**src/rtl/seq_div_unit.sv**
```systemverilog
// Multicycle unsigned restoring divider, one quotient bit per RUN cycle.
// Optional signed support (is_signed port, FIXUP state) under `SEQ_DIV_SIGNED_EN.
module seq_div_unit #(
  parameter int unsigned WIDTH = 32
) (
  input  logic             clk,
  input  logic             rst,
  input  logic             start,
`ifdef SEQ_DIV_SIGNED_EN
  input  logic             is_signed,
`endif
  input  logic [WIDTH-1:0] dividend,
  input  logic [WIDTH-1:0] divisor,
  output logic             busy,
  output logic             done,
  output logic [WIDTH-1:0] quotient,
  output logic [WIDTH-1:0] remainder,
  output logic             div_by_zero
);

  localparam int unsigned CW = (WIDTH > 2) ? $clog2(WIDTH) : 1;

`ifdef SEQ_DIV_SIGNED_EN
  typedef enum logic [1:0] {S_IDLE, S_RUN, S_FIXUP, S_DONE} state_t;
`else
  typedef enum logic [1:0] {S_IDLE, S_RUN, S_DONE} state_t;
`endif

  state_t           state_q, state_d;
  logic [WIDTH-1:0] divisor_q, divisor_d;
  logic [WIDTH-1:0] qr_q, qr_d;
  logic [WIDTH:0]   r_q, r_d;
  logic [CW-1:0]    cnt_q, cnt_d;
  logic             zero_q, zero_d;
  logic [WIDTH-1:0] quotient_q, quotient_d;
  logic [WIDTH-1:0] remainder_q, remainder_d;
  logic             done_q, done_d;
  logic             dbz_q, dbz_d;
`ifdef SEQ_DIV_SIGNED_EN
  logic             sgn_q, sgn_d;
  logic             neg_quo_q, neg_quo_d;
  logic             neg_rem_q, neg_rem_d;
  logic [WIDTH-1:0] mag_a, mag_b;
`endif

  logic [WIDTH:0]   r_shift;
  logic [WIDTH:0]   trial;
  logic             no_borrow;

  // Shifting the whole R reads every bit; equals {R[WIDTH-1:0], Qreg[MSB]}.
  always_comb begin
    r_shift = (r_q << 1) | {{WIDTH{1'b0}}, qr_q[WIDTH-1]};
    {no_borrow, trial} = {1'b0, r_shift} + {1'b0, ~{1'b0, divisor_q}} + {{(WIDTH+1){1'b0}}, 1'b1};
  end

  always_comb begin
    state_d     = state_q;
    divisor_d   = divisor_q;
    qr_d        = qr_q;
    r_d         = r_q;
    cnt_d       = cnt_q;
    zero_d      = zero_q;
    quotient_d  = quotient_q;
    remainder_d = remainder_q;
    dbz_d       = dbz_q;
    done_d      = 1'b0;
`ifdef SEQ_DIV_SIGNED_EN
    sgn_d       = sgn_q;
    neg_quo_d   = neg_quo_q;
    neg_rem_d   = neg_rem_q;
    mag_a       = (is_signed && dividend[WIDTH-1]) ? -dividend : dividend;
    mag_b       = (is_signed && divisor[WIDTH-1])  ? -divisor  : divisor;
`endif

    case (state_q)
      S_IDLE: begin
        if (start) begin
          zero_d = (divisor == '0);
          r_d    = '0;
          cnt_d  = CW'(WIDTH - 1);
          dbz_d  = 1'b0;
`ifdef SEQ_DIV_SIGNED_EN
          // Divide by zero keeps the raw dividend so it can be returned as remainder.
          qr_d      = (divisor == '0) ? dividend : mag_a;
          divisor_d = mag_b;
          sgn_d     = is_signed;
          neg_quo_d = is_signed && (dividend[WIDTH-1] ^ divisor[WIDTH-1]);
          neg_rem_d = is_signed && dividend[WIDTH-1];
`else
          qr_d      = dividend;
          divisor_d = divisor;
`endif
          state_d = (divisor == '0) ? S_DONE : S_RUN;
        end
      end
      S_RUN: begin
        r_d   = no_borrow ? trial : r_shift;
        qr_d  = {qr_q[WIDTH-2:0], no_borrow};
        cnt_d = cnt_q - CW'(1);
        if (cnt_q == '0) begin
`ifdef SEQ_DIV_SIGNED_EN
          state_d = sgn_q ? S_FIXUP : S_DONE;
`else
          state_d = S_DONE;
`endif
        end
      end
`ifdef SEQ_DIV_SIGNED_EN
      S_FIXUP: begin
        if (neg_quo_q) qr_d = -qr_q;
        if (neg_rem_q) r_d = {1'b0, -r_q[WIDTH-1:0]};
        state_d = S_DONE;
      end
`endif
      S_DONE: begin
        done_d = 1'b1;
        if (zero_q) begin
          quotient_d  = '1;
          remainder_d = qr_q;
          dbz_d       = 1'b1;
        end else begin
          quotient_d  = qr_q;
          remainder_d = r_q[WIDTH-1:0];
        end
        state_d = S_IDLE;
      end
      default: state_d = S_IDLE;
    endcase
  end

  always_ff @(posedge clk) begin
    if (rst) begin
      state_q     <= S_IDLE;
      divisor_q   <= '0;
      qr_q        <= '0;
      r_q         <= '0;
      cnt_q       <= '0;
      zero_q      <= 1'b0;
      quotient_q  <= '0;
      remainder_q <= '0;
      done_q      <= 1'b0;
      dbz_q       <= 1'b0;
`ifdef SEQ_DIV_SIGNED_EN
      sgn_q       <= 1'b0;
      neg_quo_q   <= 1'b0;
      neg_rem_q   <= 1'b0;
`endif
    end else begin
      state_q     <= state_d;
      divisor_q   <= divisor_d;
      qr_q        <= qr_d;
      r_q         <= r_d;
      cnt_q       <= cnt_d;
      zero_q      <= zero_d;
      quotient_q  <= quotient_d;
      remainder_q <= remainder_d;
      done_q      <= done_d;
      dbz_q       <= dbz_d;
`ifdef SEQ_DIV_SIGNED_EN
      sgn_q       <= sgn_d;
      neg_quo_q   <= neg_quo_d;
      neg_rem_q   <= neg_rem_d;
`endif
    end
  end

`ifdef SEQ_DIV_SIGNED_EN
  assign busy = (state_q == S_RUN) || (state_q == S_FIXUP);
`else
  assign busy = (state_q == S_RUN);
`endif
  assign done        = done_q;
  assign quotient    = quotient_q;
  assign remainder   = remainder_q;
  assign div_by_zero = dbz_q;

endmodule

```
**config.mk**
```make
export PLATFORM = asap7
export DESIGN_NAME = seq_div_unit
export DESIGN_NICKNAME = d
export VERILOG_FILES = /design/src/rtl/seq_div_unit.sv
export SDC_FILE = /design/constraint.sdc
export NUM_CORES = 1
export LEC_CHECK = 0
export BUFFER_PORTS_ARGS = -buffer_cell BUFx4_ASAP7_75t_R
export CAP_MARGIN = 20
export CORE_MARGIN = 1
export CORE_UTILIZATION = 60
export CORNER = BC
export DETAILED_ROUTE_END_ITERATION = 16
export HOLD_SLACK_MARGIN = 3.0
export PLACE_DENSITY = 0.92
export SETUP_SLACK_MARGIN = 50.0
export SLEW_MARGIN = 30
export SYNTH_ARGS = -nofsm -noshare
export SYNTH_HDL_FRONTEND = slang
export SYNTH_SLANG_ARGS = --single-unit
```
**constraint.sdc**
```tcl
# times in ps, capacitances in fF
create_clock -name clk -period 325 [get_ports clk]
set_input_delay 32.5 -clock clk [delete_from_list [all_inputs] [get_ports clk]]
set_output_delay 32.5 -clock clk [all_outputs]
set_load 1 [all_outputs]
```
**asap7_excerpts/config.mk**
```make
# From asap7/config.mk (excerpt)
# The design's config.mk overrides what is set with ?=.
export DONT_USE_CELLS          = *x1p*_ASAP7* *xp*_ASAP7*
export DONT_USE_CELLS          += SDF* ICG*
export IO_PLACER_H             ?= M4
export IO_PLACER_V             ?= M5
export MIN_ROUTING_LAYER       ?= M2
export MIN_CLK_ROUTING_LAYER   ?= M4
export MAX_ROUTING_LAYER       ?= M7
```
**asap7_excerpts/tech.lef**
```lef
# From asap7/lef/asap7_tech_1x_201209.lef (excerpt)
LAYER M1
  TYPE ROUTING ;
  DIRECTION VERTICAL ;
  PITCH 0.036 ;
  WIDTH 0.018 ;
END M1
LAYER M2
  TYPE ROUTING ;
  DIRECTION HORIZONTAL ;
  WIDTH 0.018 ;
  PITCH 0.045 0.036 ;
END M2
LAYER M3
  TYPE ROUTING ;
  DIRECTION VERTICAL ;
  PITCH 0.036 ;
  WIDTH 0.018 ;
END M3
LAYER M4
  TYPE ROUTING ;
  DIRECTION HORIZONTAL ;
  PITCH 0.048 ;
  WIDTH 0.024 ;
END M4
LAYER M5
  TYPE ROUTING ;
  DIRECTION VERTICAL ;
  PITCH 0.048 ;
  WIDTH 0.024 ;
END M5
LAYER M6
  TYPE ROUTING ;
  DIRECTION HORIZONTAL ;
  PITCH 0.064 ;
  WIDTH 0.032 ;
END M6
LAYER M7
  TYPE ROUTING ;
  DIRECTION VERTICAL ;
  PITCH 0.064 ;
  WIDTH 0.032 ;
  TYPE ROUTING ;
  DIRECTION VERTICAL ;
END M7
# From asap7/lef/asap7sc7p5t_28_R_1x_220121a.lef (excerpt)
SITE asap7sc7p5t
  CLASS CORE ;
  SIZE 0.054 BY 0.270 ;
END asap7sc7p5t
```
**asap7_excerpts/setRC.tcl**
```tcl
# From asap7/setRC.tcl (excerpt)
# Resistance in kohm and capacitance in fF, per um of wire. Final timing uses extracted values instead.
set_layer_rc -layer M2 -resistance 4.62311E-02 -capacitance 1.84542E-01
set_layer_rc -layer M3 -resistance 3.63251E-02 -capacitance 1.53955E-01
set_layer_rc -layer M4 -resistance 2.03083E-02 -capacitance 1.89434E-01
set_layer_rc -layer M5 -resistance 1.93005E-02 -capacitance 1.71593E-01
set_layer_rc -layer M6 -resistance 1.18619E-02 -capacitance 1.76146E-01
set_layer_rc -layer M7 -resistance 1.25311E-02 -capacitance 1.47030E-01
set_wire_rc -signal -resistance 3.23151E-02 -capacitance 1.73323E-01
set_wire_rc -clock -resistance 5.13971E-02 -capacitance 1.44549E-01
```
**asap7_excerpts/cells.lib**
```liberty
/* Excerpt of the cell library that the flow read, with its values unchanged. It holds, for a
   selection of cell families, the type with the most instances after synthesis of run 1. It also
   covers part of the worst setup path after layout of run 1. Delay tables are given for some arcs
   of that path, cut to the rows and columns near its slews and loads. Where several tables fit an
   arc's edges, the slowest sets its delay; tables that set no delay on this path are left out. The
   other tables are samples, cut to their first index points. All files have the units and
   conditions of the first. Everything else is left out. */
/* asap7/lib/NLDM/asap7sc7p5t_AO_RVT_FF_nldm_211120.lib.gz */
library (asap7sc7p5t_AO_RVT_FF_nldm_211120) {
  delay_model : table_lookup;
  capacitive_load_unit (1,ff);
  leakage_power_unit : "1pW";
  time_unit : "1ps";
  voltage_unit : "1V";
  nom_temperature : 0;
  nom_voltage : 0.77;
  operating_conditions (PVT_0P77V_0C) {
    process : 1;
    temperature : 0;
    voltage : 0.77;
  }
  lu_table_template (delay_template_7x7_x1) {
    variable_1 : input_net_transition;
    variable_2 : total_output_net_capacitance;
  }
  cell (AO21x1_ASAP7_75t_R) {
    area : 0.08748;
    pin (Y) {
      direction : output;
      function : "(A1 * A2) + (B)";
      timing () {
        related_pin : "A1";
        timing_sense : positive_unate;
        timing_type : combinational;
        cell_rise (delay_template_7x7_x1) {
          index_1 ("10, 20");
          index_2 ("1.44, 2.88, 5.76");
          values ( \
            "15.4555, 19.5162, 27.1924", \
            "16.9478, 21.0517, 28.7675" \
          );
        }
      }
    }
    pin (A1) {
      direction : input;
      capacitance : 0.620008;
    }
    pin (A2) {
      direction : input;
      capacitance : 0.634173;
    }
    pin (B) {
      direction : input;
      capacitance : 0.634463;
    }
  }
  cell (AOI211x1_ASAP7_75t_R) {
    area : 0.17496;
    leakage_power () {
      value : 49.4074;
    }
    pin (Y) {
      direction : output;
      function : "(!A1 * !B * !C) + (!A2 * !B * !C)";
    }
    pin (A1) {
      direction : input;
      capacitance : 0.91577;
    }
    pin (A2) {
      direction : input;
      capacitance : 0.997;
    }
    pin (B) {
      direction : input;
      capacitance : 0.975073;
    }
    pin (C) {
      direction : input;
      capacitance : 1.05968;
    }
  }
}
/* asap7/lib/NLDM/asap7sc7p5t_INVBUF_RVT_FF_nldm_220122.lib.gz */
library (asap7sc7p5t_INVBUF_RVT_FF_nldm_211120) {
  lu_table_template (delay_template_7x7_x1) {
    variable_1 : input_net_transition;
    variable_2 : total_output_net_capacitance;
  }
  cell (INVx1_ASAP7_75t_R) {
    area : 0.04374;
    leakage_power () {
      value : 32.6162;
    }
    pin (Y) {
      direction : output;
      function : "!A";
      timing () {
        related_pin : "A";
        timing_sense : negative_unate;
        timing_type : combinational;
        cell_fall (delay_template_7x7_x1) {
          index_1 ("10, 20");
          index_2 ("1.44, 2.88");
          values ( \
            "7.93671, 11.3697", \
            "10.1602, 14.3589" \
          );
        }
      }
    }
    pin (A) {
      direction : input;
      capacitance : 0.683716;
    }
  }
}
/* asap7/lib/NLDM/asap7sc7p5t_OA_RVT_FF_nldm_211120.lib.gz */
library (asap7sc7p5t_OA_RVT_FF_nldm_211120) {
  cell (OA211x2_ASAP7_75t_R) {
    area : 0.11664;
    leakage_power () {
      value : 109.87;
    }
    pin (Y) {
      direction : output;
      function : "(A1 * B * C) + (A2 * B * C)";
    }
    pin (A1) {
      direction : input;
      capacitance : 0.541166;
    }
    pin (A2) {
      direction : input;
      capacitance : 0.570419;
    }
    pin (B) {
      direction : input;
      capacitance : 0.437017;
    }
    pin (C) {
      direction : input;
      capacitance : 0.447261;
    }
  }
}
/* asap7/lib/NLDM/asap7sc7p5t_SIMPLE_RVT_FF_nldm_211120.lib.gz */
library (asap7sc7p5t_SIMPLE_RVT_FF_nldm_250407) {
  lu_table_template (delay_template_7x7) {
    variable_1 : input_net_transition;
    variable_2 : total_output_net_capacitance;
  }
  cell (MAJx2_ASAP7_75t_R) {
    area : 0.13122;
    pin (Y) {
      direction : output;
      function : "(A * B) + (A * C) + (B * C)";
      timing () {
        related_pin : "C";
        timing_sense : positive_unate;
        timing_type : combinational;
        when : "(A * !B)";
        cell_rise (delay_template_7x7) {
          index_1 ("20, 40, 80, 160");
          index_2 ("2.88, 5.76");
          values ( \
            "22.7621, 27.18", \
            "25.7364, 30.2163", \
            "29.942, 34.5037", \
            "35.1887, 39.9032" \
          );
        }
      }
    }
    pin (A) {
      direction : input;
      capacitance : 0.660089;
    }
    pin (B) {
      direction : input;
      capacitance : 1.2507;
    }
    pin (C) {
      direction : input;
      capacitance : 1.07706;
    }
  }
  cell (NAND2x1_ASAP7_75t_R) {
    area : 0.08748;
    cell_leakage_power : 73.0228;
    leakage_power () {
      value : 73.0228;
    }
    pin (Y) {
      direction : output;
      function : "(!A) + (!B)";
    }
    pin (A) {
      direction : input;
      capacitance : 1.07898;
    }
    pin (B) {
      direction : input;
      capacitance : 1.08055;
    }
  }
  cell (OR3x1_ASAP7_75t_R) {
    area : 0.08748;
    pin (Y) {
      direction : output;
      function : "(A) + (B) + (C)";
      timing () {
        related_pin : "C";
        timing_sense : positive_unate;
        timing_type : combinational;
        cell_fall (delay_template_7x7) {
          index_1 ("5, 10, 20");
          index_2 ("0.72, 1.44");
          values ( \
            "19.7481, 22.3152", \
            "20.6325, 23.1986", \
            "22.3352, 24.8895" \
          );
        }
      }
    }
    pin (A) {
      direction : input;
      capacitance : 0.653695;
    }
    pin (B) {
      direction : input;
      capacitance : 0.613187;
    }
    pin (C) {
      direction : input;
      capacitance : 0.646268;
    }
  }
}
/* asap7/lib/NLDM/asap7sc7p5t_SEQ_RVT_FF_nldm_220123.lib */
library (asap7sc7p5t_SEQ_RVT_FF_nldm_220123) {
  lu_table_template (delay_template_7x7) {
    variable_1 : input_net_transition;
    variable_2 : total_output_net_capacitance;
  }
  power_lut_template (passive_power_template_7x1) {
    variable_1 : input_transition_time;
  }
  cell (DFFHQNx1_ASAP7_75t_R) {
    area : 0.2916;
    leakage_power () {
      value : 150.698;
    }
    pin (QN) {
      direction : output;
      function : "IQN";
      timing () {
        related_pin : "CLK";
        timing_sense : non_unate;
        timing_type : rising_edge;
        cell_rise (delay_template_7x7) {
          index_1 ("10, 20");
          index_2 ("1.44, 2.88");
          values ( \
            "38.6193, 44.0722", \
            "41.225, 46.6707" \
          );
        }
      }
    }
    pin (CLK) {
      direction : input;
      capacitance : 0.52201;
      internal_power () {
        when : "(!D * !QN)";
        fall_power (passive_power_template_7x1) {
          index_1 ("5, 10, 20");
          values ( \
            "0.729938, 0.724046, 0.718802" \
          );
        }
      }
    }
    pin (D) {
      direction : input;
      capacitance : 0.62135;
    }
    ff (IQN,IQNN) {
      clocked_on : "CLK";
      next_state : "!D";
    }
  }
}
```
The excerpt's cells in the synthesized netlist of run 1

Instances and area:

| library cell     | number | total area (µm²) |
|---|---|---|
| DFFHQNx1         | 170    | 49.572 |
| INVx1            | 134    | 5.861 |
| OA211x2          | 117    | 13.647 |
| AOI211x1         | 98     | 17.146 |
| NAND2x1          | 74     | 6.474 |
| AO21x1           | 54     | 4.724 |
| OR3x1            | 18     | 1.575 |
| MAJx2            | 17     | 2.231 |
| other types (36) | 445    | 49.426 |
| all cells        | 1127   | 150.655 |

Cell delays on the worst setup path of the routed design of run 1

Loads are pin plus wire capacitance. Wire resistance can move a delay away from a plain table lookup.

Path type: reg-to-reg
Launch clock arrival: 62.3 ps

Arcs:

| library cell | pins      | edge in and out | wire delay to the input (ps) | input transition (ps) | fanout | load capacitance (fF) | arc delay (ps) |
|---|---|---|---|---|---|---|---|
| DFFHQNx1     | CLK -> QN | rise -> rise    | 0.0                          | 13.7                  | 2      | 1.68                  | 40.4 |
| INVx1        | A -> Y    | rise -> fall    | 0.2                          | 18.9                  | 2      | 1.77                  | 10.8 |
| AND2x2       | B -> Y    | fall -> fall    | 0.2                          | 13.6                  | 1      | 2.01                  | 17.5 |
| FAx1         | CI -> CON | fall -> rise    | 0.3                          | 9.2                   | 2      | 2.39                  | 23.5 |
| MAJx2        | C -> Y    | rise -> rise    | 0.3                          | 43.5                  | 5      | 4.07                  | 27.7 |
| AO211x2      | A2 -> Y   | rise -> rise    | 0.6                          | 18.3                  | 2      | 1.74                  | 23.3 |
| AND4x1       | B -> Y    | rise -> rise    | 0.2                          | 10.7                  | 1      | 1.46                  | 24.2 |
| AO211x2      | B -> Y    | rise -> rise    | 0.2                          | 15.0                  | 3      | 2.96                  | 22.7 |
| AO21x2       | A1 -> Y   | rise -> rise    | 0.7                          | 14.5                  | 3      | 3.27                  | 19.6 |
| AO21x1       | A1 -> Y   | rise -> rise    | 0.6                          | 14.4                  | 2      | 1.88                  | 17.3 |
| XNOR2x2      | B -> Y    | rise -> fall    | 0.2                          | 14.7                  | 2      | 2.17                  | 27.9 |
| OR3x1        | C -> Y    | fall -> fall    | 0.1                          | 10.6                  | 1      | 0.59                  | 20.3 |
| AO32x1       | A2 -> Y   | fall -> fall    | 0.0                          | 8.1                   | 1      | 0.73                  | 21.0 |

Arrival time: 362.1 ps
Required time: 385.1 ps
Slack: 23.0 ps

==> results of run 1 <==
metrics by stage:
stage / cell area, um^2 / worst slack [ps] / cells
floorplan: 150.7 / 32.97 / 1127
global placement: 163.4 / 25.51 / 1316
detailed placement: 163.4 / 20.30 / 1316
CTS: 176.7 / 27.49 / 1406
global route: 181.6 / 18.13 / 1460
finish: 181.6 / 23.02 / 1460
layer usage:
layer / global-route usage, % / up-vias
M7: 0 / -
M3: 25.43 / 1021
M4: 3.470 / 146
M1: - / 4380
M2: 30.02 / 6303
M6: 0 / 0
M5: 3.876 / 2
cell usage in the layout, fill, tap and decap left out, drive strengths merged, types with 6 or more instances in the layout:
cell type	n
AND4	8
AOI21	8
OA211	117
OR3	18
MAJ	17
XOR2	8
AOI211	98
XNOR2	62
NAND2	74
AND3	49
NOR2	9
BUF	290
NAND3	6
OAI21	11
OR2	36
INV	142
OA21	13
AO32	36
AO221	9
AO21	54
DFFHQN	170
CKINVDC	6
AND2	69
sequential cells by signal, indices dropped and copies added, names as in the netlist:
register,cells
divisor_q,32
qr_q,32
quotient,32
r_q,32
remainder,32
cnt_q,5
state_q,2
div_by_zero,1
done,1
zero_q,1
critical path: cells and delay by family, from the launching register on:
family / cells / cell delay (ps)
compound gates: 5 / 104
simple gates: 3 / 62
fa+ha+maj: 2 / 51
flops: 1 / 40
xor+xnor: 1 / 28
buf+inv: 1 / 11
cells by family after synthesis:
kind of cell / share of synthesized area (%)
compound gates: 32.10
xor+xnor: 7.636
simple gates: 17.28
flops: 32.90
buf+inv: 8.458
fa+ha+maj: 1.616
final timing paths:
kind | startpoint | end | cells after the start | slack [ps]
setup / recovery | divisor_q[0]$_SDFFE_PP0P_ | r_q[26]$_SDFFE_PP0P_ | 12 | 23
hold / removal | dividend[19] | qr_q[19]$_SDFFE_PP0P_ | 4 | 5
setup reg to reg | divisor_q[0]$_SDFFE_PP0P_ | r_q[26]$_SDFFE_PP0P_ | 12 | 23
hold reg to reg | quotient[14]$_SDFFE_PP0P_ | quotient[14]$_SDFFE_PP0P_ | 1 | 41
area by class of cell:
class                   instances  share of cell area [%]
repair inverters                1                 0.06424
clock inverters                10                   1.381
multi-input cells             736                   48.79
well taps                     116                   1.863
clock buffers                  21                   2.818
inverters                     137                   3.421
repair buffers                269                   14.28
flip-flops and latches        170                   27.39
report_power, final:
part	total (uW)	internal [uW]	switching, uW
Clock	847	485	362
Sequential	933	871	62.5
Combinational	597	320	277
Total	2380	1680	702
timing repair:
action / CTS / global route
resized for setup: 26 / 17
pin swaps: 22 / 15
hold buffers: 34 / 33
endpoints found under the setup margin: 28 / 33
endpoints found under the hold margin: 33 / 33
gates cloned: 3 / 1
setup buffers: 22 / 19
==> impl_metrics.yaml, run 1 <==
synth:
  synth_area_leaders: "DFFHQNx1, AOI211x1, OA211x2"
  avgSynthCellArea_um2: 0.1337
  synth_top_cell_by_area: "DFFHQNx1"
  synth_area_um2: 150.7
  async_flop_share_pct: 0
  yosysTopAreaCellShare_pct: 32.90
  yosysWarnings: 1
  synth_common_cells: "DFFHQNx1, INVx1, OA211x2"
  syn-instance-count: 1127
  ys_seq_area_share_pct: 32.90
  post-synth-top-count-cell: "DFFHQNx1"
  synth_cell_types: 44
  synth_flop_cell: "DFFHQNx1"
  syn_nets: 1195
  ys_seq_elements: 170
sta:
  rsz0062_at_grt: "true"
  fin_skew_ps: 5.322
  fmax_ghz: 3.311
  max-slew-margin-rel_pct: 49.24
  report.final.hold_viol_count: 0
  holdWs_ps: 5.106
  setup_tns_ps: 0
  worstMarginPinSlew_ps: 162.4
  report.final.slew_viol_count: 0
  finalCritPeriodShare_pct: 92.92
  setup_viol: 0
  fin_crit_ps: 302.0
worst_setup_path:
  arrival_ps: 362
  worst_ep_required_time_ps: 385
  start_kind: "flip-flop"
  path_class: "reg -> reg"
  worstPathCellList: "INVx1, AND2x2, FAx1, MAJx2, AO211x2, AND4x1, AO211x2, AO21x2, AO21x1, XNOR2x2, OR3x1, AO32x1"
  cp_common_cell: "AO211x2"
  crit_fanout: 5
  crit_slowest_cell: "DFFHQNx1"
  crit_path_end_kind: "flip-flop"
  crit_path_max_incr_delay_ps: 40
floorplan:
  core_area_um2: 246.9
  die_y_um: 17.85
  top_level_ports: 134
  fp-row-count: 58
  chipWidth_um: 17.85
  die_area_um2: 318.4
  initial_core_util_pct: 61.01
run_status:
  status: "finished clean"
finish:
  drive_gt1_share_pct: 47.62
  final_util_pct: 73.54
  fill_cells: 1012
  multi_input_area_um2: 88.59
  seq_area_um2: 49.73
  antenna_cells: 0
  area_delta_synth_final_pct: 20.53
  fin_nets: 1400
clock_network:
  cts_made_buffers: 17
  clkTransAtPathRegs_ps: 14
  cts_root_buffer: "BUFx4"
  clkLatencyLatePin_ps: 65
  clock_sinks: 170
  cts_tree: "done"
  cts_buffer_depth: 2
  htreeDepth: 4
job:
  cap_violations: 0
route:
  m4_length_um: 458
  drc_errors: 0
  wl_m3_um: 1752
  dr_total_vias: 11850
  drt_wl_total_um: 3606
  dr.max_layer_used: "M6"
  wl_m2_um: 1261
  first_pass_iters: 4
  dr.first_iter.drc_count: 332
  wire_per_inst_um: 2.470
  drt.antenna.violating_nets: 0
  avgViaCountPerCell: 8.118
power:
  power_density_nw_per_um2: 13100
  p_leak_uw: 0.1251
  max-vdd-ir-drop_v: 0.005411
  power.total_uw: 2378
placement:
  portBuffers: 133
  hpwlAfterDp_um: 2256
  gp_congestion: 0.5891
grt:
  overflow: 0
  grt_usage_pct: 12.82
  grt_pass1_vias: 10480
  grt_pass1_wl_um: 5368
  grt_start_max_net_pins: 104
min_path:
  hp-class: "in -> reg"
(Power assumes the default switching activity.)
==> run 2: changes to the inputs <==
--- a/config.mk
+++ b/config.mk
@@ -10,6 +10,7 @@
 export CORE_MARGIN = 1
 export CORE_UTILIZATION = 60
 export CORNER = BC
+export CTS_BUF_LIST = BUFx16f_ASAP7_75t_R
 export DETAILED_ROUTE_END_ITERATION = 16
 export HOLD_SLACK_MARGIN = 3.0
 export PLACE_DENSITY = 0.92
==> run 2 against run 1 <==
Non-clock buffer count decreased by 72. Combinational power decreased by 3.5%. Final area decreased by 2.4%. Critical path depth unchanged. First-iteration DRC count increased by 3.6%. Cell count decreased by 4.9%. Die area unchanged. Power increased by 6.5%. Worst hold slack improved by 3.3 ps. Critical endpoint unchanged.
==> impl_metrics.yaml, run 2 (synthesis gave the netlist of run 1 again) <==
power:
  combPwrFrac_pct: 22.7
  p_int_uw: 1796
  power_density_nw_per_um2: 14280
  sw_frac_of_total_pct: 29.06
  power_frac_seq_pct: 37.0
  p_switching_uw: 735.7
  p_leak_uw: 0.1225
  clkPwrFrac_pct: 40.3
  max-vdd-ir-drop_v: 0.008009
sta:
  fmax_ghz: 3.304
  setup_viol: 0
  finalCritPeriodShare_pct: 93.13
  setup_tns_ps: 0
  holdWs_ps: 8.424
  report.final.slew_viol_count: 0
  fin_crit_ps: 302.7
  fin_skew_ps: 6.414
  rsz0062_at_grt: "true"
  report.final.hold_viol_count: 0
  worstMarginPinSlew_ps: 263.5
  max-slew-margin-rel_pct: 17.65
worst_setup_path:
  crit_slowest_cell: "DFFHQNx1"
  path_class: "reg -> reg"
  crit_path_max_incr_delay_ps: 40
  start_kind: "flip-flop"
  crit_fanout: 5
  cp_common_cell: "AO211x2"
  worstPathCellList: "INVx1, AND2x2, FAx1, MAJx2, AO211x2, AND4x1, AO211x2, AO21x2, AO21x1, XNOR2x2, OR3x1, AO32x1"
  arrival_ps: 345
  reg2reg_depth: 12
  worst_ep_required_time_ps: 367
  crit_path_end_kind: "flip-flop"
finish:
  antenna_cells: 0
  fill_cells: 1047
  final_common_cell: "DFFHQNx1"
  fin_nets: 1328
  final_util_pct: 71.78
  drive_gt1_share_pct: 44.81
  area_delta_synth_final_pct: 17.65
  final_cell_mix: "DFFHQNx1, BUFx4, INVx1"
floorplan:
  core_area_um2: 246.9
  initial_core_util_pct: 61.01
  die_area_um2: 318.4
  chipWidth_um: 17.85
  fp-row-count: 58
  top_level_ports: 134
  die_y_um: 17.85
job:
  cap_violations: 0
clock_network:
  cts_buffer_depth: 2
  cts_made_buffers: 17
  clock_sinks: 170
  clkLatencyLatePin_ps: 50
  htreeDepth: 4
  cts_tree: "done"
  clkTransAtPathRegs_ps: 12
  cts_root_buffer: "BUFx16f"
grt:
  grt_pass1_wl_um: 5489
  grt_pass1_vias: 10460
  grt_start_max_net_pins: 104
  grt_usage_pct: 13.17
  overflow: 0
route:
  dr_total_vias: 11690
  avgViaCountPerCell: 8.424
  drc_errors: 0
  drt.antenna.violating_nets: 0
  dr.first_iter.drc_count: 344
  wire_per_inst_um: 2.573
  drt_wl_total_um: 3571
  first_pass_iters: 4
placement:
  hpwlAfterDp_um: 2256
  portBuffers: 133
  gp_congestion: 0.5891
min_path:
  holdPathStages: 2
  hp-class: "in -> reg"
run_status:
  status: "finished clean"
## run 2: repair_timing
| action | in CTS | in global routing |
|---|---|---|
| pin swaps | 18 | 25 |
| endpoints found under the hold margin | 1 | 0 |
| gates cloned | 4 | 0 |
| hold buffers | 1 | 0 |
| setup buffers | 27 | 9 |
| gates resized for setup | 31 | 8 |
| endpoints found under the setup margin | 30 | 32 |
## run 2: worst paths after layout
path	startpoint	end	slack, ps
worst min-delay path	divisor[11]	divisor_q[11]$_SDFFE_PP0P_	8
worst min register to register	quotient[14]$_SDFFE_PP0P_	quotient[14]$_SDFFE_PP0P_	41
worst max-delay path	divisor_q[0]$_SDFFE_PP0P_	r_q[26]$_SDFFE_PP0P_	22
worst max register to register	divisor_q[0]$_SDFFE_PP0P_	r_q[26]$_SDFFE_PP0P_	22
## run 2: layout make-up
cell class              instances  area (um^2)  share of cell area [%]
clock inverters                10        2.508                   1.415
inverters                     137        6.182                   3.488
multi-input cells             736        88.59                   49.98
flip-flops and latches        170        49.76                   28.07
repair inverters                1       0.1166                 0.06581
clock buffers                  21        6.736                   3.800
repair buffers                197        19.97                   11.27
well taps                     116        3.383                   1.908
## run 2: critical path, delay by kind of cell (launching register included)
family / cells / cell delay [ps]
compound gates: 5 / 103
xor+xnor: 1 / 28
fa+ha+maj: 2 / 52
buf+inv: 1 / 10
flops: 1 / 40
simple gates: 3 / 62
## run 2: per-stage QoR
stage	instances	worst slack, ps	instance area [um^2]	power (uW)
after floorplan	1127	32.97	150.7	1395
after global placement	1316	25.51	163.4	1485
after detailed placement	1316	20.30	163.4	1492
after CTS	1379	24.81	176.3	2509
after global routing	1388	15.37	177.2	2572
final	1388	22.32	177.2	2531
## run 2: power by group through the flow
stage                     Clock (uW)  Combinational, uW  Sequential, uW
after global routing            1040                592             938
after global placement             0                529             956
after CTS                       1020                558             935
after floorplan                    0                451             944
after detailed placement           0                535             958
final                           1020                576             936
## run 2: per-layer routing
layer / vias to the layer above / wire (um) / global-route usage (%)
M7: - / 0 / 0
M4: 149 / 494 / 4.444
M1: 4236 / - / -
M6: 0 / 0 / 0
M5: 2 / 116 / 3.184
M2: 6190 / 1224 / 30.02
M3: 1115 / 1734 / 26.69
==> run 3: changes to the inputs <==
--- a/config.mk
+++ b/config.mk
@@ -7,13 +7,15 @@
 export LEC_CHECK = 0
 export BUFFER_PORTS_ARGS = -buffer_cell BUFx4_ASAP7_75t_R
 export CAP_MARGIN = 20
+export CELL_PAD_IN_SITES_DETAIL_PLACEMENT = 1
+export CELL_PAD_IN_SITES_GLOBAL_PLACEMENT = 1
 export CORE_MARGIN = 1
-export CORE_UTILIZATION = 60
+export CORE_UTILIZATION = 25
 export CORNER = BC
 export CTS_BUF_LIST = BUFx16f_ASAP7_75t_R
 export DETAILED_ROUTE_END_ITERATION = 16
 export HOLD_SLACK_MARGIN = 3.0
-export PLACE_DENSITY = 0.92
+export PLACE_DENSITY = 0.59
 export SETUP_SLACK_MARGIN = 50.0
 export SLEW_MARGIN = 30
 export SYNTH_ARGS = -nofsm -noshare
==> run 3 against run 2 <==
Critical path depth grew 1. Worst setup slack gained 4.5 ps. Cell count grew 6.3%. Register-to-register slack gained 4 ps. Clock skew grew 1.8 ps. Sequential share of layout area shrank 0.44 points. Sequential power is essentially flat. Via count shrank 4.9%. Clock power shrank 6%. First-iteration DRC count shrank 38%. Die area grew 120%.
==> impl_metrics.yaml, run 3 (synthesis gave the netlist of run 1 again) <==
run_status:
  status: "finished clean"
grt:
  grt_usage_pct: 7.027
  grt_start_max_net_pins: 78
  grt_pass1_wl_um: 6137
  overflow: 0
  grt_pass1_vias: 10470
finish:
  area_delta_synth_final_pct: 19.23
  final_cell_mix: "DFFHQNx1, BUFx4, INVx1"
  fill_cells: 3121
  fin_nets: 1353
  final_cell_area_um2: 179.6
  final_util_pct: 30.15
  drive_gt1_share_pct: 45.14
  final_common_cell: "DFFHQNx1"
  antenna_cells: 0
floorplan:
  initial_core_util_pct: 25.29
  top_level_ports: 134
  die_y_um: 26.55
  core_area_um2: 595.7
  fp-row-count: 90
  die_area_um2: 704.8
  chipWidth_um: 26.55
power:
  p_leak_uw: 0.1234
  power_density_nw_per_um2: 13760
  max-vdd-ir-drop_v: 0.006341
placement:
  dp_slack_ps: 3.596
  portBuffers: 133
  place_area_um2: 167.7
  gp_congestion: 0.5926
  hpwlAfterDp_um: 3051
job:
  cap_violations: 0
route:
  drt_wl_total_um: 4159
  dr.first_iter.drc_count: 215
  avgViaCountPerCell: 7.534
  dr_total_vias: 11120
  drt.antenna.violating_nets: 0
  drc_errors: 0
  first_pass_iters: 4
  wire_per_inst_um: 2.818
sta:
  fin_skew_ps: 8.198
  max-slew-margin-rel_pct: 37.02
  worstMarginPinSlew_ps: 201.5
  setup_tns_ps: 0
  finalCritPeriodShare_pct: 91.75
  fin_crit_ps: 298.2
  setup_viol: 0
  report.final.slew_viol_count: 0
  layout_setup_ws_ps: 26.80
  fmax_ghz: 3.354
  report.final.hold_viol_count: 0
  holdWs_ps: 9.315
  rsz0062_at_grt: "true"
clock_network:
  cts_made_buffers: 17
  cts_tree: "done"
  clkLatencyLatePin_ps: 52
  htreeDepth: 4
  clkTransAtPathRegs_ps: 12
  cts_root_buffer: "BUFx16f"
  clock_sinks: 170
  cts_buffer_depth: 2
worst_setup_path:
  cp_common_cell: "OAI21x1"
  crit_path_max_incr_delay_ps: 46
  worstPathCellList: "BUFx3, INVx2, OA222x2, OA31x2, AO21x1, AO222x2, OAI21x1, OAI21x1, BUFx6f, BUFx12f, AND2x4, XNOR2x1, AO32x1"
  arrival_ps: 340
  crit_path_end_kind: "flip-flop"
  reg2reg_depth: 13
  path_class: "reg -> reg"
  crit_slowest_cell: "DFFHQNx1"
  crit_start: "qr_q[31]$_SDFFE_PP0P_"
  crit_end: "r_q[9]$_SDFFE_PP0P_"
  start_kind: "flip-flop"
  crit_fanout: 8
  r2r_end: "r_q[9]$_SDFFE_PP0P_"
  r2r-start: "qr_q[31]$_SDFFE_PP0P_"
  worst_ep_required_time_ps: 367
  reg2reg_slack_ps: 27
min_path:
  hp-class: "in -> reg"
## run 3: cell types whose count changed in the layout (fill, tap and decap cells not counted), sizes merged
cell     previous run  this run
INV               142       146
BUF               218       242
CKINVDC             6         2
## run 3: worst min path at each step
stage                                      end                       start  depth (start not counted)
floorplan            remainder[0]$_SDFFE_PP0P_   remainder[0]$_SDFFE_PP0P_                          1
global placement     quotient[30]$_SDFFE_PP0P_   quotient[30]$_SDFFE_PP0P_                          1
detailed placement  remainder[18]$_SDFFE_PP0P_  remainder[18]$_SDFFE_PP0P_                          1
CTS                 divisor_q[14]$_SDFFE_PP0P_                 divisor[14]                          2
global route        divisor_q[18]$_SDFFE_PP0P_                 divisor[18]                          2
finish              divisor_q[18]$_SDFFE_PP0P_                 divisor[18]                          2
## run 3: metal layers
layer	share of wire [%]	routed length [um]	up-vias	GRT usage (%)
M3	44	1846	461	12.80
M6	0	0	0	0
M1	-	-	4287	-
M4	6.3	261	83	1.589
M5	2.2	91	0	1.693
M7	0	0	-	0
M2	47	1960	6289	18.26
## run 3: area by class of cell
cell class / instances / area [um^2] / share of cell area (%)
timing repair inverter: 1 / 0.1021 / 0.05682
clock buffer: 20 / 6.415 / 3.571
inverter: 137 / 6.138 / 3.417
tap: 180 / 5.249 / 2.922
clock inverter: 10 / 1.341 / 0.7468
multi-input combinational: 736 / 88.70 / 49.38
sequential: 170 / 49.64 / 27.64
timing repair buffer: 222 / 22.03 / 12.26
## run 3: repair_timing
item	CTS	global route
setup endpoints to repair	33	32
cloned	1	0
hold endpoints to repair	16	0
hold buffers	16	0
setup buffers	15	6
pin swaps	33	16
gates resized for setup	20	7
## run 3: through the flow
stage | instances | total power [uW]
global placement | 1408 | 1515
floorplan | 1127 | 1395
CTS | 1470 | 2486
finish | 1476 | 2471
global route | 1476 | 2536
detailed placement | 1408 | 1516
## run 3: power breakdown
part | switching (uW) | leakage [uW] | internal [uW]
clock | 379 | 0.00723 | 581
combinational | 271 | 0.0883 | 303
sequential | 62.5 | 0.0279 | 874
total | 713 | 0.123 | 1760
## run 3: critical path, delay by kind of cell (launching register included)
| family | cells | cell delay [ps] |
|---|---|---|
| xor+xnor | 1 | 13 |
| flops | 1 | 46 |
| buf+inv | 4 | 62 |
| simple gates | 1 | 15 |
| compound gates | 7 | 146 |
